$ cat config.mk
export PLATFORM = asap7
export DESIGN_NAME = mem_arbiter
export DESIGN_NICKNAME = d
export VERILOG_FILES = /design/src/rtl/lc3b_types.sv /design/src/rtl/mem_arbiter.sv
export SDC_FILE = /design/constraint.sdc
export NUM_CORES = 1
export LEC_CHECK = 0
export BUFFER_PORTS_ARGS = -buffer_cell BUFx4_ASAP7_75t_R
export CORE_AREA = 1 1 22.7 22.9
export CORNER = BC
export CTS_CLUSTER_SIZE = 25
export DETAILED_ROUTE_END_ITERATION = 12
export DIE_AREA = 0 0 23.7 23.9
export GPL_ROUTABILITY_DRIVEN = 0
export PLACE_DENSITY = 0.53
export RECOVER_POWER = 50
export SETUP_SLACK_MARGIN = 30.0
export SLEW_MARGIN = 20
export SYNTH_ARGS = -nofsm -noshare
export SYNTH_HDL_FRONTEND = slang
export SYNTH_SLANG_ARGS = --single-unit
$ cat constraint.sdc
# times in ps, capacitances in fF
create_clock -name clk -period 390 [get_ports clk]
set_input_delay 78 -clock clk [delete_from_list [all_inputs] [get_ports clk]]
set_output_delay 78 -clock clk [all_outputs]
set_load 1 [all_outputs]
$ cat src/rtl/lc3b_types.sv
// Shared types for the LC-3b memory subsystem: cache-line type and arbiter states.
// Latency: n/a (package).
// Backpressure: n/a (package).
package lc3b_types;

  // One cache line moved between caches and physical memory.
  typedef logic [127:0] lc3b_line;

  // Arbiter states: waiting for a request, or owning memory for one side.
  typedef enum logic [1:0] {
    IDLE    = 2'd0,
    SERVE_I = 2'd1,
    SERVE_D = 2'd2
  } arb_state_t;

  // Encoding of the last-granted side, used by round-robin arbitration.
  localparam logic GRANT_I = 1'b0;
  localparam logic GRANT_D = 1'b1;

endpackage

$ cat src/rtl/mem_arbiter.sv
// Arbitrates I-cache and D-cache line fills/writebacks onto one physical memory port.
// Latency: a request sampled in IDLE drives the memory strobe from the next cycle; resp is combinational from pmem_resp.
// Backpressure: the losing side simply waits with its request held; memory holds off via pmem_resp.
//
// Ports:
//   clk, reset_n                        clock, asynchronous active-low reset
//   i_read, i_address, i_rdata, i_resp  instruction-cache fill interface
//   d_read, d_write, d_address, d_wdata,
//   d_rdata, d_resp                     data-cache fill/writeback interface
//   pmem_read, pmem_write, pmem_address,
//   pmem_wdata, pmem_rdata, pmem_resp   physical memory interface
module mem_arbiter
  import lc3b_types::*;
#(
  parameter bit RR_EN = 1'b0  // 0: data side always wins ties; 1: alternate on ties
) (
  input  logic            clk,
  input  logic            reset_n,
  // instruction cache
  input  logic            i_read,
  input  logic [15:0]     i_address,
  output lc3b_line        i_rdata,
  output logic            i_resp,
  // data cache
  input  logic            d_read,
  input  logic            d_write,
  input  logic [15:0]     d_address,
  input  lc3b_line        d_wdata,
  output lc3b_line        d_rdata,
  output logic            d_resp,
  // physical memory
  output logic            pmem_read,
  output logic            pmem_write,
  output logic [15:0]     pmem_address,
  output lc3b_line        pmem_wdata,
  input  lc3b_line        pmem_rdata,
  input  logic            pmem_resp
);

  arb_state_t  r_state;
  arb_state_t  w_next_state;
  logic        r_last_grant;
  logic [15:0] r_addr;
  lc3b_line    r_wdata;
  logic        r_write;

  logic        w_i_req;
  logic        w_d_req;
  logic        w_grant_i;
  logic        w_grant_d;

  assign w_i_req = i_read;
  assign w_d_req = d_read | d_write;

  // Next-state and grant decision. Grants are only made from IDLE, which
  // guarantees one idle cycle between back-to-back transactions.
  always_comb begin
    w_next_state = r_state;
    w_grant_i    = 1'b0;
    w_grant_d    = 1'b0;
    case (r_state)
      IDLE: begin
        if (w_i_req && w_d_req) begin
          // Tie: round-robin hands it to whichever side did not win last time.
          if (RR_EN && (r_last_grant == GRANT_D)) w_grant_i = 1'b1;
          else                                    w_grant_d = 1'b1;
        end else if (w_d_req) begin
          w_grant_d = 1'b1;
        end else if (w_i_req) begin
          w_grant_i = 1'b1;
        end
        if (w_grant_d)      w_next_state = SERVE_D;
        else if (w_grant_i) w_next_state = SERVE_I;
      end
      SERVE_I, SERVE_D: begin
        if (pmem_resp) w_next_state = IDLE;
      end
      default: w_next_state = IDLE;
    endcase
  end

  // State plus the transaction snapshot taken at grant. Memory sees only these
  // registers, so requester inputs may change freely during service.
  always_ff @(posedge clk or negedge reset_n) begin
    if (!reset_n) begin
      r_state      <= IDLE;
      r_last_grant <= GRANT_I;
      r_addr       <= '0;
      r_wdata      <= '0;
      r_write      <= 1'b0;
    end else begin
      r_state <= w_next_state;
      if (w_grant_d) begin
        r_last_grant <= GRANT_D;
        r_addr       <= d_address;
        r_wdata      <= d_wdata;
        r_write      <= d_write;  // read+write together is treated as a writeback
      end else if (w_grant_i) begin
        r_last_grant <= GRANT_I;
        r_addr       <= i_address;
        r_wdata      <= d_wdata;
        r_write      <= 1'b0;
      end
    end
  end

  // Output decode. Strobes come from registered state only; resp is routed
  // combinationally to the owning side and is dead in IDLE.
  always_comb begin
    pmem_read  = 1'b0;
    pmem_write = 1'b0;
    i_resp     = 1'b0;
    d_resp     = 1'b0;
    if (r_state != IDLE) begin
      pmem_read  = ~r_write;
      pmem_write = r_write;
    end
    if (r_state == SERVE_I) i_resp = pmem_resp;
    if (r_state == SERVE_D) d_resp = pmem_resp;
  end

  assign pmem_address = r_addr;
  assign pmem_wdata   = r_wdata;
  assign i_rdata      = pmem_rdata;
  assign d_rdata      = pmem_rdata;

endmodule

# Yosys cells after proc, flatten, opt, wreduce, memory -nomap -nowiden
# Cells that the tools add are included.
dict set report op_classes {
  n_addsub 0
  shifts 0
  mul 0
  reduce_logical 6
  n_div 0
  bitwise_logic 2
  muxes 23
  eq_ne 4
  magnitude_cmp 0
}
# cell n
set op_table {}
lappend op_table {{2-to-1 mux 128 bit} 2}
lappend op_table {{2-to-1 mux 16 bit} 2}
lappend op_table {{2-to-1 mux 1 bit} 15}
lappend op_table {{2-to-1 mux 2 bit} 3}
lappend op_table {{case mux 2 bit (2 select lines)} 1}
lappend op_table {{nonzero test 2 bit} 2}
lappend op_table {{!= test 3 x 1 -> 1 bit (second input constant)} 1}
lappend op_table {{== test 2 x 1 -> 1 bit (second input constant)} 1}
lappend op_table {{== test 2 bit (second input constant)} 1}
lappend op_table {{logical NOT 2 bit} 1}
lappend op_table {{!= test 2 bit (second input constant)} 1}
lappend op_table {{AND reduction 2 bit} 1}
lappend op_table {{OR reduction 2 bit} 1}
lappend op_table {{logical AND 1 bit} 1}
lappend op_table {{inverter 1 bit} 1}
lappend op_table {{bitwise OR 1 bit} 1}
dict set report word_totals {
  latchBits 0
  output_inout_bits 404
  inputBits 294
  ram_bits 0
  regBits 147
  memories 0
  romBits 0
}

# Depth between registers and ports, before layout
# Gate-level depths: netlist of the first run.
dict set report logic_depth {
  depth_word 7
  depth_mapped 6
  ltp_nobuf 3
}

# Worst setup path after synthesis of the first run
# OpenSTA, ideal clock, no wires.
dict set report synth_path {
  path_type {flip-flop to output port}
  startpoint {register r_state[0]}
  endpoint {output pmem_write}
  n_path_buf 2
  path_stages_with_launch 5
  arrival_time_ps 133.4
  slack_ps 178.6
  cell_sequence {DFFASRHQNx1 > AND2x2 > BUFx3 > BUFx3 > NOR2x1}
}
dict set report synth_via {
  elab_chain_len 2
}
# element line_no
set synth_lines {}
lappend synth_lines {{from (decl)} mem_arbiter.sv:40} ;# arb_state_t r_state;
lappend synth_lines {{from (signal assigned)} mem_arbiter.sv:92} ;# r_state <= w_next_state;
lappend synth_lines {{nonzero test 2 bit} mem_arbiter.sv:114} ;# if (r_state != IDLE) begin
lappend synth_lines {{2-to-1 mux 1 bit} mem_arbiter.sv:114}
lappend synth_lines {{to (decl)} mem_arbiter.sv:33} ;# output logic pmem_write,
# Every way passes these cells.

# Worst setup path in the final report of the first run
dict set report layout_path {
  startpoint {register r_state[1]}
  endpoint {output pmem_read}
}
dict set report layout_via {
  elab_chain_len 2
}
# element line_no
set layout_lines {}
lappend layout_lines {{nonzero test 2 bit} mem_arbiter.sv:114}
lappend layout_lines {{2-to-1 mux 1 bit} mem_arbiter.sv:114}
lappend layout_lines {{to (decl)} mem_arbiter.sv:32} ;# output logic pmem_read,
# Every way passes these cells.

==> results.md, run 1 <==
- Status: finished with violations
- Failing checks: slew limit
- Iteration-0 DRC Markers: ~150
- Area contributors post-synth: DFFASRHQNx1, BUFx2, AOI21x1, AO21x1, INVx1
- Crit Path Category: reg2out
- Most common cell after layout, fill and taps aside: BUFx4
- Worst Skew: a little under 6 ps
- M2 wire length: between 1000 and 1500 um
- Largest net degree at the start of global routing: 82
- Count of state elements after synthesis: 147
- Post-cts resize count: 0
- Crit path cell chain: NAND2x1 -> AND2x2 -> BUFx4
- Hold_sp: d_wdata[117]
- Worst-path maximum fanout: 19
- TritonRoute pass-1 iters: 4
- Netlist cell types: 19
- DR WL M4: 497 um
- CTS Sinks: around 150
- Starting density of the core: between 20% and 30%
- Width of the die: between 20 and 25 um
- Reg-to-reg startpoint: r_state[1]
- Grt ovf: 0
- Longest Clk Path Bufs: 2
- Die Y: between 20 and 25 um
- # DRC: 0
- Share of layout cells above drive strength 1: between 30% and 40%
- Syn_area_per_cell: between 0.1 and 0.15 um^2
- Synth warn: 1
- Fin crit period: 314 ps
- Rows: 80
- Detailed placement HPWL: 2590 um
- First-pass GRT wire length: around 4900 um
- Pwr dens: about 24,000 mW/mm^2
- Filler cells: about 2,200
- Leak: roughly 67 nW
- Final-report setup violation count: 0
- # IOs: between 600 and 700
- RSZ-0062 raised after global routing: false
- Vias: ~8,400
- Post-DRT Antenna Nets: 0
- Port buffer count: about 310
- Final wirelength: around 3400 um
- CTS Buf Count: 17
- Clock-pin transition on the worst setup and hold timing paths: 10 ps
- Clock Latency Late Sink: 62 ps
- Setup Fix Bufs, Post-CTS: 0
- Post-Syn Instances: 921
- Nets: ~1,400
- Synth top area share: a little under half
- H-Tree Depth: 4
- Setup TNS: 0 ps
- Fin. Hold Viols: 0
- Area grow syn2layout: 24.0%
- M3 wire length: roughly 1300 um
- Worst Setup End Kind: output port
- Max VDD drop: 0.00824 V
- Ant. Diodes: 0
- Tot Pwr: between 0.003 and 0.004 W
- Setup crit start: r_state[1]
- Relative slew slack: -1.30%
- Part of the cycle the worst path needs: about four fifths
- Max Slew Vio Count: 14
- Worst Tran Pin Value: 324 ps
- Worst hold path type: in2reg
- Die area: about 570 um^2
- CTS tree: done
- Via count of the first global-routing pass: 8,067
- Vias/cell: between 6 and 7
- Max-Cap Viols: 0
- CTS Hold Bufs: 0
- Global Route Usage Sum: around 7.3%
- Req. time, crit path: between 300 and 400 ps
- Max stage delay on crit path: roughly 68 ps
- Core area: 468 um^2
- Commonest non-fill, non-tap cells in the layout: BUFx4, INVx1, DFFASRHQNx1, TIEHIx1, AOI21x1
- Crit-path slowest cell: NAND2x1
- Worst EP arrival: 236 ps
- Worst Setup Start Kind: flop
- Netlist Area Pre-Place: 118 um^2
- WL/cell: around 2.7 um
- Largest area contributor in the netlist: DFFASRHQNx1
- Max Freq: approximately 3200 MHz
- Clk root buf: BUFx8
- Register area share after synthesis: a little under half
## report_power, final
group	total [W]	internal, W	switching, W
clock network	0.000740	0.000463	0.000277
registers	0.00120	0.000984	0.000218
logic	0.00163	0.000923	0.000707
total	0.00357	0.00237	0.00120
## routing by layer
metal | track usage (%) | up-vias
M2 | 13.6 | 4273
M5 | 5.84 | 144
M7 | 0 | -
M1 | - | 2881
M6 | 2.02 | 8
M4 | 5.44 | 509
M3 | 10.9 | 591
## Yosys cell counts (all sizes together)
master and n:
AND2 3, NOR2 3, OR3 18, TIEHI 1
OA211 16, DFFASRHQN 147, AO21 145, OAI21 1
AND3 3, AOI21 129, OR4 1, NAND2 1
BUF 305, OA21 1, INV 147
## critical path, delay by kind of cell (launching register included)
kind          cells  cell delay (ps)
simple gates      2               96
buf+inv           1               18
flops             1               57
## stage by stage
step | utilization (%) | setup slack [ps] | instance area, um^2 | hold WS [ps] | cells
6_report | 31.4 | 76.1 | 147 | 29.3 | 1282
5_1_grt | 31.4 | 62.5 | 147 | 26.1 | 1282
4_1_cts | 31.4 | 95.7 | 147 | 27.3 | 1282
3_5_place_dp | 29.9 | 109 | 140 | 49.2 | 1250
3_3_place_gp | 29.9 | 106 | 140 | 49.1 | 1250
2_1_floorplan | - | 179 | 125 | 47.9 | 1067
## kinds of logic after synthesis
group                  after synthesis  share of synthesized area, %
AOI/OAI and AO/OA                  292                          25.7
buffers and inverters              452                          25.0
DFF                                147                          47.1
other                                1                        0.0370
and+or+nand+nor                     29                          2.22
## cell type report
| cell class | count | area, um^2 | area share [%] |
|---|---|---|---|
| Multi-Input combinational cell | 321 | 33.1 | 22.5 |
| Tap cell | 160 | 4.67 | 3.18 |
| Timing Repair Buffer | 328 | 33.5 | 22.8 |
| Clock inverter | 10 | 0.875 | 0.596 |
| Tie cell | 147 | 6.43 | 4.38 |
| Inverter | 147 | 6.43 | 4.38 |
| Sequential cell | 147 | 55.7 | 38.0 |
| Clock buffer | 22 | 6.09 | 4.15 |
## worst paths after layout
| path | slack [ps] | cells past startpoint | end |
|---|---|---|---|
| min in group asynchronous | 64 | 1 | pmem_wdata[108] |
| worst max-delay path | 76 | 3 | pmem_read |
| worst min-delay path | 29 | 2 | pmem_wdata[117] |
| worst min register to register | 49 | 2 | pmem_wdata[65] |
| worst max register to register | 140 | 4 | pmem_address[8] |
| max in group asynchronous | 180 | 2 | pmem_address[6] |
## sequential cells by signal, indices dropped and copies added (netlist names)
signal and flops:
pmem_wdata 128, pmem_address 16, r_state 2, r_write 1
Power figures use the tool's default switching activity.
==> run 2: changes to the inputs <==
--- a/config.mk
+++ b/config.mk
@@ -5,14 +5,15 @@
 export SDC_FILE = /design/constraint.sdc
 export NUM_CORES = 1
 export LEC_CHECK = 0
+export ABC_AREA = 1
 export BUFFER_PORTS_ARGS = -buffer_cell BUFx4_ASAP7_75t_R
-export CORE_AREA = 1 1 22.7 22.9
+export CORE_AREA = 1 1 23.1 23.3
 export CORNER = BC
 export CTS_CLUSTER_SIZE = 25
 export DETAILED_ROUTE_END_ITERATION = 12
-export DIE_AREA = 0 0 23.7 23.9
+export DIE_AREA = 0 0 24.1 24.3
 export GPL_ROUTABILITY_DRIVEN = 0
-export PLACE_DENSITY = 0.53
+export PLACE_DENSITY = 0.52
 export RECOVER_POWER = 50
 export SETUP_SLACK_MARGIN = 30.0
 export SLEW_MARGIN = 20
==> constraint.sdc (replaced) <==
# times in ps, capacitances in fF
create_clock -name clk -period 290 [get_ports clk]
set_input_delay 58 -clock clk [delete_from_list [all_inputs] [get_ports clk]]
set_output_delay 58 -clock clk [all_outputs]
set_load 1 [all_outputs]
==> run 2 against run 1 <==
The run now ends clean; first-iteration DRC count rose by 6.9%; power up 37%; critical endpoint is now d_resp; flip-flop and latch count unchanged; cell count increased by 6.1%.
==> results.md, run 2 <==
- Reg-to-reg startpoint: r_state[0] (was r_state[1])
- Count of state elements after synthesis: 147 (unchanged)
- Crit Path Category: reg2out (unchanged)
- Asr flop ratio synth: 100% (unchanged)
- Filler cells: 2,305 (was 2,171)
- Iteration-0 DRC Markers: 155 (was 145)
- Family with the most delay on the worst path: flip-flops (was simple AND/OR/NAND/NOR gates)
- Req. time, crit path: 232 ps (was 312 ps)
- Most common cell after layout, fill and taps aside: BUFx4 (unchanged)
- Netlist Area Pre-Place: 122 um^2 (was 118 um^2)
- Max reg flops: 128 (unchanged)
- Post-synth top cells: BUFx2, INVx1, OAI21x1 (was BUFx2, DFFASRHQNx1, INVx1)
- Port buffer count: 313 (unchanged)
- CTS Hold Bufs: 0 (unchanged)
- Hold Path Stages: 3 (was 2)
- Crit-path slowest cell: DFFASRHQNx1 (was NAND2x1)
- Worst R2R Setup Slack: 72 ps (was 140 ps)
- H-Tree Depth: 4 (unchanged)
- Ant. Diodes: 0 (unchanged)
- Max-Cap Viols: 0 (unchanged)
- Clk root buf: BUFx8 (unchanged)
- Worst Setup Start Kind: flop (unchanged)
- Part of the cycle the worst path needs: between 80% and 90%
- Status: finished, final reports clean (was finished with violations)
- Rows: 82 (was 80)
- Area contributors post-synth: DFFASRHQNx1, OAI21x1, BUFx2, NAND2x1, INVx1 (was DFFASRHQNx1, BUFx2, AOI21x1, AO21x1, INVx1)
- WL/cell: 2.20 um (was 2.68 um)
- Commonest non-fill, non-tap cells in the layout: BUFx4, INVx1, OAI21x1 (was BUFx4, INVx1, DFFASRHQNx1, TIEHIx1, AOI21x1)
- Share of layout cells above drive strength 1: 32.8% (was 37.6%)
- Pwr dens: 31,900 mW/mm^2 (was 24,300 mW/mm^2)
- Max Slew Vio Count: 0 (was 14)
- CTS Buf Count: 17 (unchanged)
- Die area: 586 um^2 (was 566 um^2)
- # DRC: 0 (unchanged)
- Syn_area_per_cell: 0.125 um^2 (was 0.128 um^2)
- Area grow syn2layout: 25.9% (was 24.0%)
- Nets: 1,477 (was 1,403)
- Relative slew slack: 54.3% (was -1.30%)
- Width of the die: 24.1 um (was 23.7 um)
- Worst Setup End Kind: output port (unchanged)
- Area of the multi-input gates: 36.1 um^2 (was 33.1 um^2)
- Longest Clk Path Bufs: 2 (unchanged)
- Crit path cell chain: BUFx3 -> INVx1 -> NOR2x1 -> AND2x2 -> BUFx4 (was NAND2x1 -> AND2x2 -> BUFx4)
- Leak: 73.7 nW (was 66.6 nW)
- Max VDD drop: 0.0128 V (was 0.00824 V)
- Max Freq: 4010 MHz
- Worst Tran Pin Value: 146 ps (was 324 ps)
- Hold WS: 6.14 ps (was 29.3 ps)
- # IOs: 698 (unchanged)
- Worst EP arrival: 192 ps (was 236 ps)
- Final-report setup violation count: 0 (unchanged)
- Register area share after synthesis: 45.8% (was 47.1%)
- Clock-pin transition on the worst setup and hold timing paths: 11 ps (was 10 ps)
- Post-Syn Instances: 971 (was 921)
- RSZ-0062 raised after global routing: false (unchanged)
- Largest net degree at the start of global routing: 43 (was 82)
- CTS tree: done (unchanged)
- Ys flop type: DFFASRHQNx1 (unchanged)
- Synth top area share: 45.8% (was 47.1%)
- Max stage delay on crit path: 49 ps (was 68 ps)
- Worst Skew: 11.7 ps (was 5.94 ps)
- Starting density of the core: 24.9% (was 25.3%)
- Min-Delay Endpoint: pmem_wdata[116] (was pmem_wdata[117])
- Final wirelength: 2990 um (was 3430 um)
- Global Route Usage Sum: 6.27% (was 7.28%)
- FF-to-FF path depth: 7 (was 4)
- Worst hold path type: in2reg (unchanged)
- TritonRoute pass-1 iters: 4 (unchanged)
- Hold_sp: d_wdata[116] (was d_wdata[117])
- First-pass GRT wire length: 4500 um (was 4910 um)
- Via count of the first global-routing pass: 7,970 (was 8,067)
- Post-DRT Antenna Nets: 0 (unchanged)
- Core area: 488 um^2 (was 468 um^2)
- Die Y: 24.3 um (was 23.9 um)
- Clock Latency Late Sink: 67 ps (was 62 ps)
- Largest area contributor in the netlist: DFFASRHQNx1 (unchanged)
- Vias: 8,047 (was 8,406)
- Sequential cell area: 55.7 um^2 (unchanged)
- Detailed placement HPWL: 2420 um (was 2590 um)
- RR Endpoint: pmem_wdata[73] (was pmem_address[8])
- Synth warn: 1 (unchanged)
- Most common cell in the synthesized netlist: BUFx2 (unchanged)
- Vias/cell: 5.92 (was 6.56)
- CTS Sinks: 147 (unchanged)
- Worst-path maximum fanout: 3 (was 19)
- Fin. Hold Viols: 0 (unchanged)
- WP buf/inv: 3 (was 1)
- Grt ovf: 0 (unchanged)
- Fin crit period: 250 ps
- Netlist cell types: 16 (was 19)
- Setup TNS: 0 ps (unchanged)
[run 2: cell types whose count changed in the layout (fill, tap and decap cells not counted), sizes merged]
cell	change
OR4	-1
OA211	-16
OR3	-18
OA21	-1
INV	+30
AND2	+15
OAI21	+176
AO21	-143
NAND2	+145
BUF	+14
AOI21	-127
AND3	-1
NOR3	+1
[run 2: worst reg2reg max path, stage by stage, from the launching register on]
cell,delay (ps)
DFFASRHQNx1,49
NAND2x2,20
BUFx3,16
AOI21x1,10
BUFx6f,19
BUFx6f,40
NAND2x1,36
OAI21x1,11
[run 2: kinds of logic after synthesis]
family / after synthesis / share of synthesized area [%]
AO/OA/AOI/OAI: 181 / 17.3
buffers and inverters: 472 / 24.4
other: 1 / 0.0360
flip-flops: 147 / 45.8
AND/OR/NAND/NOR: 170 / 12.4
[run 2: area by class of cell]
type	count	area share, %
Inverter	179	5.11
Sequential cell	147	36.4
Tap cell	164	3.12
Multi-Input combinational cell	351	23.6
Clock inverter	8	0.467
Clock buffer	24	4.46
Tie cell	147	4.20
Timing Repair Buffer	340	22.7
[run 2: how the worst max path moves through the flow]
stage / from / to / slack (ps) / cells past startpoint
after CTS: r_state[1] / pmem_read / 32 / 4
final: r_state[0] / d_resp / 40 / 5
after global routing: r_state[0] / d_resp / 31 / 5
after detailed placement: d_write / pmem_address[1] / 64 / 6
after global placement: d_write / pmem_address[3] / 64 / 6
after floorplan: r_state[1] / pmem_read / 103 / 4
[run 2: repair_timing]
| action | in CTS | in global routing |
|---|---|---|
| resized for setup | 2 | 1 |
| setup buffers | 2 | 1 |
| gates cloned | 0 | 1 |
| endpoints found under the setup margin | 1 | 2 |
| pin swaps | 0 | 1 |
[run 2: through the flow]
| step | std cells | instance area, um^2 | utilization (%) | worst slack [ps] | total power (W) |
|---|---|---|---|---|---|
| floorplan | 1117 | 128 | - | 103 | 0.00301 |
| global placement | 1324 | 145 | 29.8 | 64.3 | 0.00385 |
| detailed placement | 1324 | 145 | 29.8 | 64.4 | 0.00386 |
| CTS | 1358 | 153 | 31.4 | 32.3 | 0.00495 |
| global route | 1360 | 153 | 31.4 | 31.0 | 0.00511 |
| finish | 1360 | 153 | 31.4 | 40.4 | 0.00489 |
[run 2: power by group]
group | leakage (nW) | internal (W) | switching, W | total, W
logic | 49.4 | 0.00111 | 0.00110 | 0.00221
clock network | 7.35 | 0.000699 | 0.000363 | 0.00106
registers | 17.0 | 0.00133 | 0.000288 | 0.00162
[run 2: routing by layer]
| layer | vias to the layer above | wire length [um] | GRT usage, % |
|---|---|---|---|
| M1 | 2912 | - | - |
| M2 | 3984 | 979 | 11.9 |
| M3 | 493 | 1090 | 9.26 |
| M4 | 489 | 429 | 4.92 |
| M5 | 153 | 388 | 4.52 |
| M6 | 16 | 98 | 1.97 |
| M7 | - | 6 | 0.0765 |
==> run 3: changes to the inputs <==
==> constraint.sdc (replaced) <==
# times in ps, capacitances in fF
create_clock -name clk -period 270 [get_ports clk]
set_input_delay 54 -clock clk [delete_from_list [all_inputs] [get_ports clk]]
set_output_delay 54 -clock clk [all_outputs]
set_load 1 [all_outputs]
==> run 3 against run 2 <==
Die area did not move; critical path depth fell by 1; combinational power rose by 9.5%; power rose by 8.3%; flip-flop and latch count did not move.
==> results.md, run 3 (synthesis results as in run 2) <==
- Status: finished, final reports clean (unchanged)
- Nets: 1,517 (was 1,477)
- Leak: 75.9 nW (was 73.7 nW)
- Share of layout cells above drive strength 1: 35.2% (was 32.8%)
- Starting density of the core: 24.9% (unchanged)
- Area grow syn2layout: 28.8% (was 25.9%)
- RSZ-0062 raised after global routing: true (was false)
- Worst-path maximum fanout: 3 (unchanged)
- Setup crit start: r_state[0] (unchanged)
- Vias/cell: 5.86 (was 5.92)
- Pwr dens: 33,800 mW/mm^2 (was 31,900 mW/mm^2)
- TritonRoute pass-1 iters: 3 (was 4)
- Grt ovf: 0 (unchanged)
- Ant. Diodes: 0 (unchanged)
- Area of the multi-input gates: 36.3 um^2 (was 36.1 um^2)
- Max Freq: between 4000 and 5000 MHz
- Final-report setup violation count: 0 (unchanged)
- Max Slew Vio Count: 0 (unchanged)
- Clock-pin transition on the worst setup and hold timing paths: 11 ps (about the same)
- Worst Skew: 17.5 ps (was 11.7 ps)
- CTS Sinks: 147 (unchanged)
- # DRC: 0 (unchanged)
- Relative slew slack: 44.5% (was 54.3%)
- Worst Tran Pin Value: 178 ps (was 146 ps)
- Port buffer count: 313 (unchanged)
- RR Endpoint: pmem_wdata[26] (was pmem_wdata[73])
- Rows: 82 (unchanged)
- Core area: 488 um^2 (unchanged)
- Largest net degree at the start of global routing: 46 (was 43)
- Final wirelength: 3030 um (was 2990 um)
- Setup WS pre-CTS: 44.5 ps (was 64.4 ps)
- M3 wire length: 1150 um (was 1090 um)
- Worst EP arrival: 189 ps (was 192 ps)
- Worst hold path type: in2reg (unchanged)
- Final instance area: 157 um^2 (was 153 um^2)
- Reg-to-reg startpoint: r_state[0] (unchanged)
- DR WL M4: 433 um (was 429 um)
- Post-DRT Antenna Nets: 0 (unchanged)
- Part of the cycle the worst path needs: between 80% and 90%
- Longest Clk Path Bufs: 2 (unchanged)
- Width of the die: 24.1 um (unchanged)
- FF-to-FF path depth: 7 (unchanged)
- Iteration-0 DRC Markers: 85 (was 155)
- WL/cell: 2.16 um (was 2.20 um)
- Worst R2R Setup Slack: 45 ps (was 72 ps)
- First-pass GRT wire length: 4520 um (was 4500 um)
- CTS Buf Count: 17 (unchanged)
- Max VDD drop: 0.0123 V (was 0.0128 V)
- Placed inst area: 146 um^2 (was 145 um^2)
- Worst Setup End Kind: output port (unchanged)
- Sequential cell area: 55.7 um^2 (unchanged)
- Max-Cap Viols: 0 (unchanged)
- CTS tree: done (unchanged)
- Hold Path Stages: 3 (unchanged)
- # IOs: 698 (unchanged)
- Fin crit period: 243 ps
- Clk root buf: BUFx8 (unchanged)
- Commonest non-fill, non-tap cells in the layout: BUFx4, INVx1, OAI21x1 (unchanged)
- Die area: 586 um^2 (unchanged)
- Via count of the first global-routing pass: 7,945 (was 7,970)
- Req. time, crit path: 216 ps (was 232 ps)
- Clock Latency Late Sink: 73 ps (was 67 ps)
- Global Route Usage Sum: 6.37% (was 6.27%)
- Fin worst setup slack: 27.3 ps (was 40.4 ps)
- H-Tree Depth: 4 (unchanged)
- Filler cells: 2,326 (was 2,305)
- Hold WS: 5.38 ps (was 6.14 ps)
- Hold_sp: d_wdata[52] (was d_wdata[116])
- Worst Setup Start Kind: flop (unchanged)
- Setup TNS: 0 ps (unchanged)
- Fin. Hold Viols: 0 (unchanged)
- Max reg flops: 128 (unchanged)
- Vias: 8,203 (was 8,047)
- Die Y: 24.3 um (unchanged)
- M2 wire length: 957 um (was 979 um)
- Utilization after layout: 32.1% (was 31.4%)
- Crit Path Category: reg2out (unchanged)
- Min-Delay Endpoint: pmem_wdata[52] (was pmem_wdata[116])
- Most common cell after layout, fill and taps aside: BUFx4 (unchanged)
- Detailed placement HPWL: 2420 um (about the same)
## run 3: cell count changes in the layout (fill, tap and decap cells not counted), moves of 2 or more
cell	change
BUFx4	-3
BUFx3	+2
BUFx6f	+2
NOR2x2	+2
BUFx4f	+3
BUFx2	+37
NOR2x1	-2
## run 3: area by class of cell
cell class	instances	area share, %
tap	164	3.05
inverter	179	5.01
multi-input combinational	351	23.2
clock inverter	8	0.596
sequential	147	35.6
tie	147	4.11
timing repair buffer	380	24.2
clock buffer	24	4.29
## run 3: per-layer routing
metal  GRT usage [%]  share of wire [%]
M2              11.4                 32
M3              9.68                 38
M4              5.14                 14
M5              4.88                 13
M6              1.97                3.2
M7            0.0765               0.17
## run 3: timing repair
action	in CTS	in global routing
pin swaps	1	3
endpoints found under the setup margin	1	17
hold buffers	0	35
setup buffers	3	1
resized for setup	3	7
gates cloned	1	0
endpoints found under the hold margin	0	50
## run 3: worst max-delay path by stage
stage                       to  slack, ps
6_report             pmem_read         27
5_1_grt              pmem_read         18
4_1_cts              pmem_read         33
3_5_place_dp   pmem_address[1]         44
3_3_place_gp   pmem_address[3]         47
2_1_floorplan        pmem_read         87
## run 3: through the flow
stage / total power, W / cells
2_1_floorplan: 0.00323 / 1117
3_3_place_gp: 0.00415 / 1328
3_5_place_dp: 0.00417 / 1328
4_1_cts: 0.00535 / 1364
5_1_grt: 0.00553 / 1400
6_report: 0.00530 / 1400
## run 3: critical path: stages, from the launching register on
cell and delay, ps:
DFFASRHQNx1 54, NAND2x2 18, BUFx16f 17, AND2x2 14
BUFx4f 12
## run 3: report_power, final
part           switching, W  internal, W
clock              0.000396     0.000741
combinational       0.00120      0.00122
sequential         0.000310      0.00143
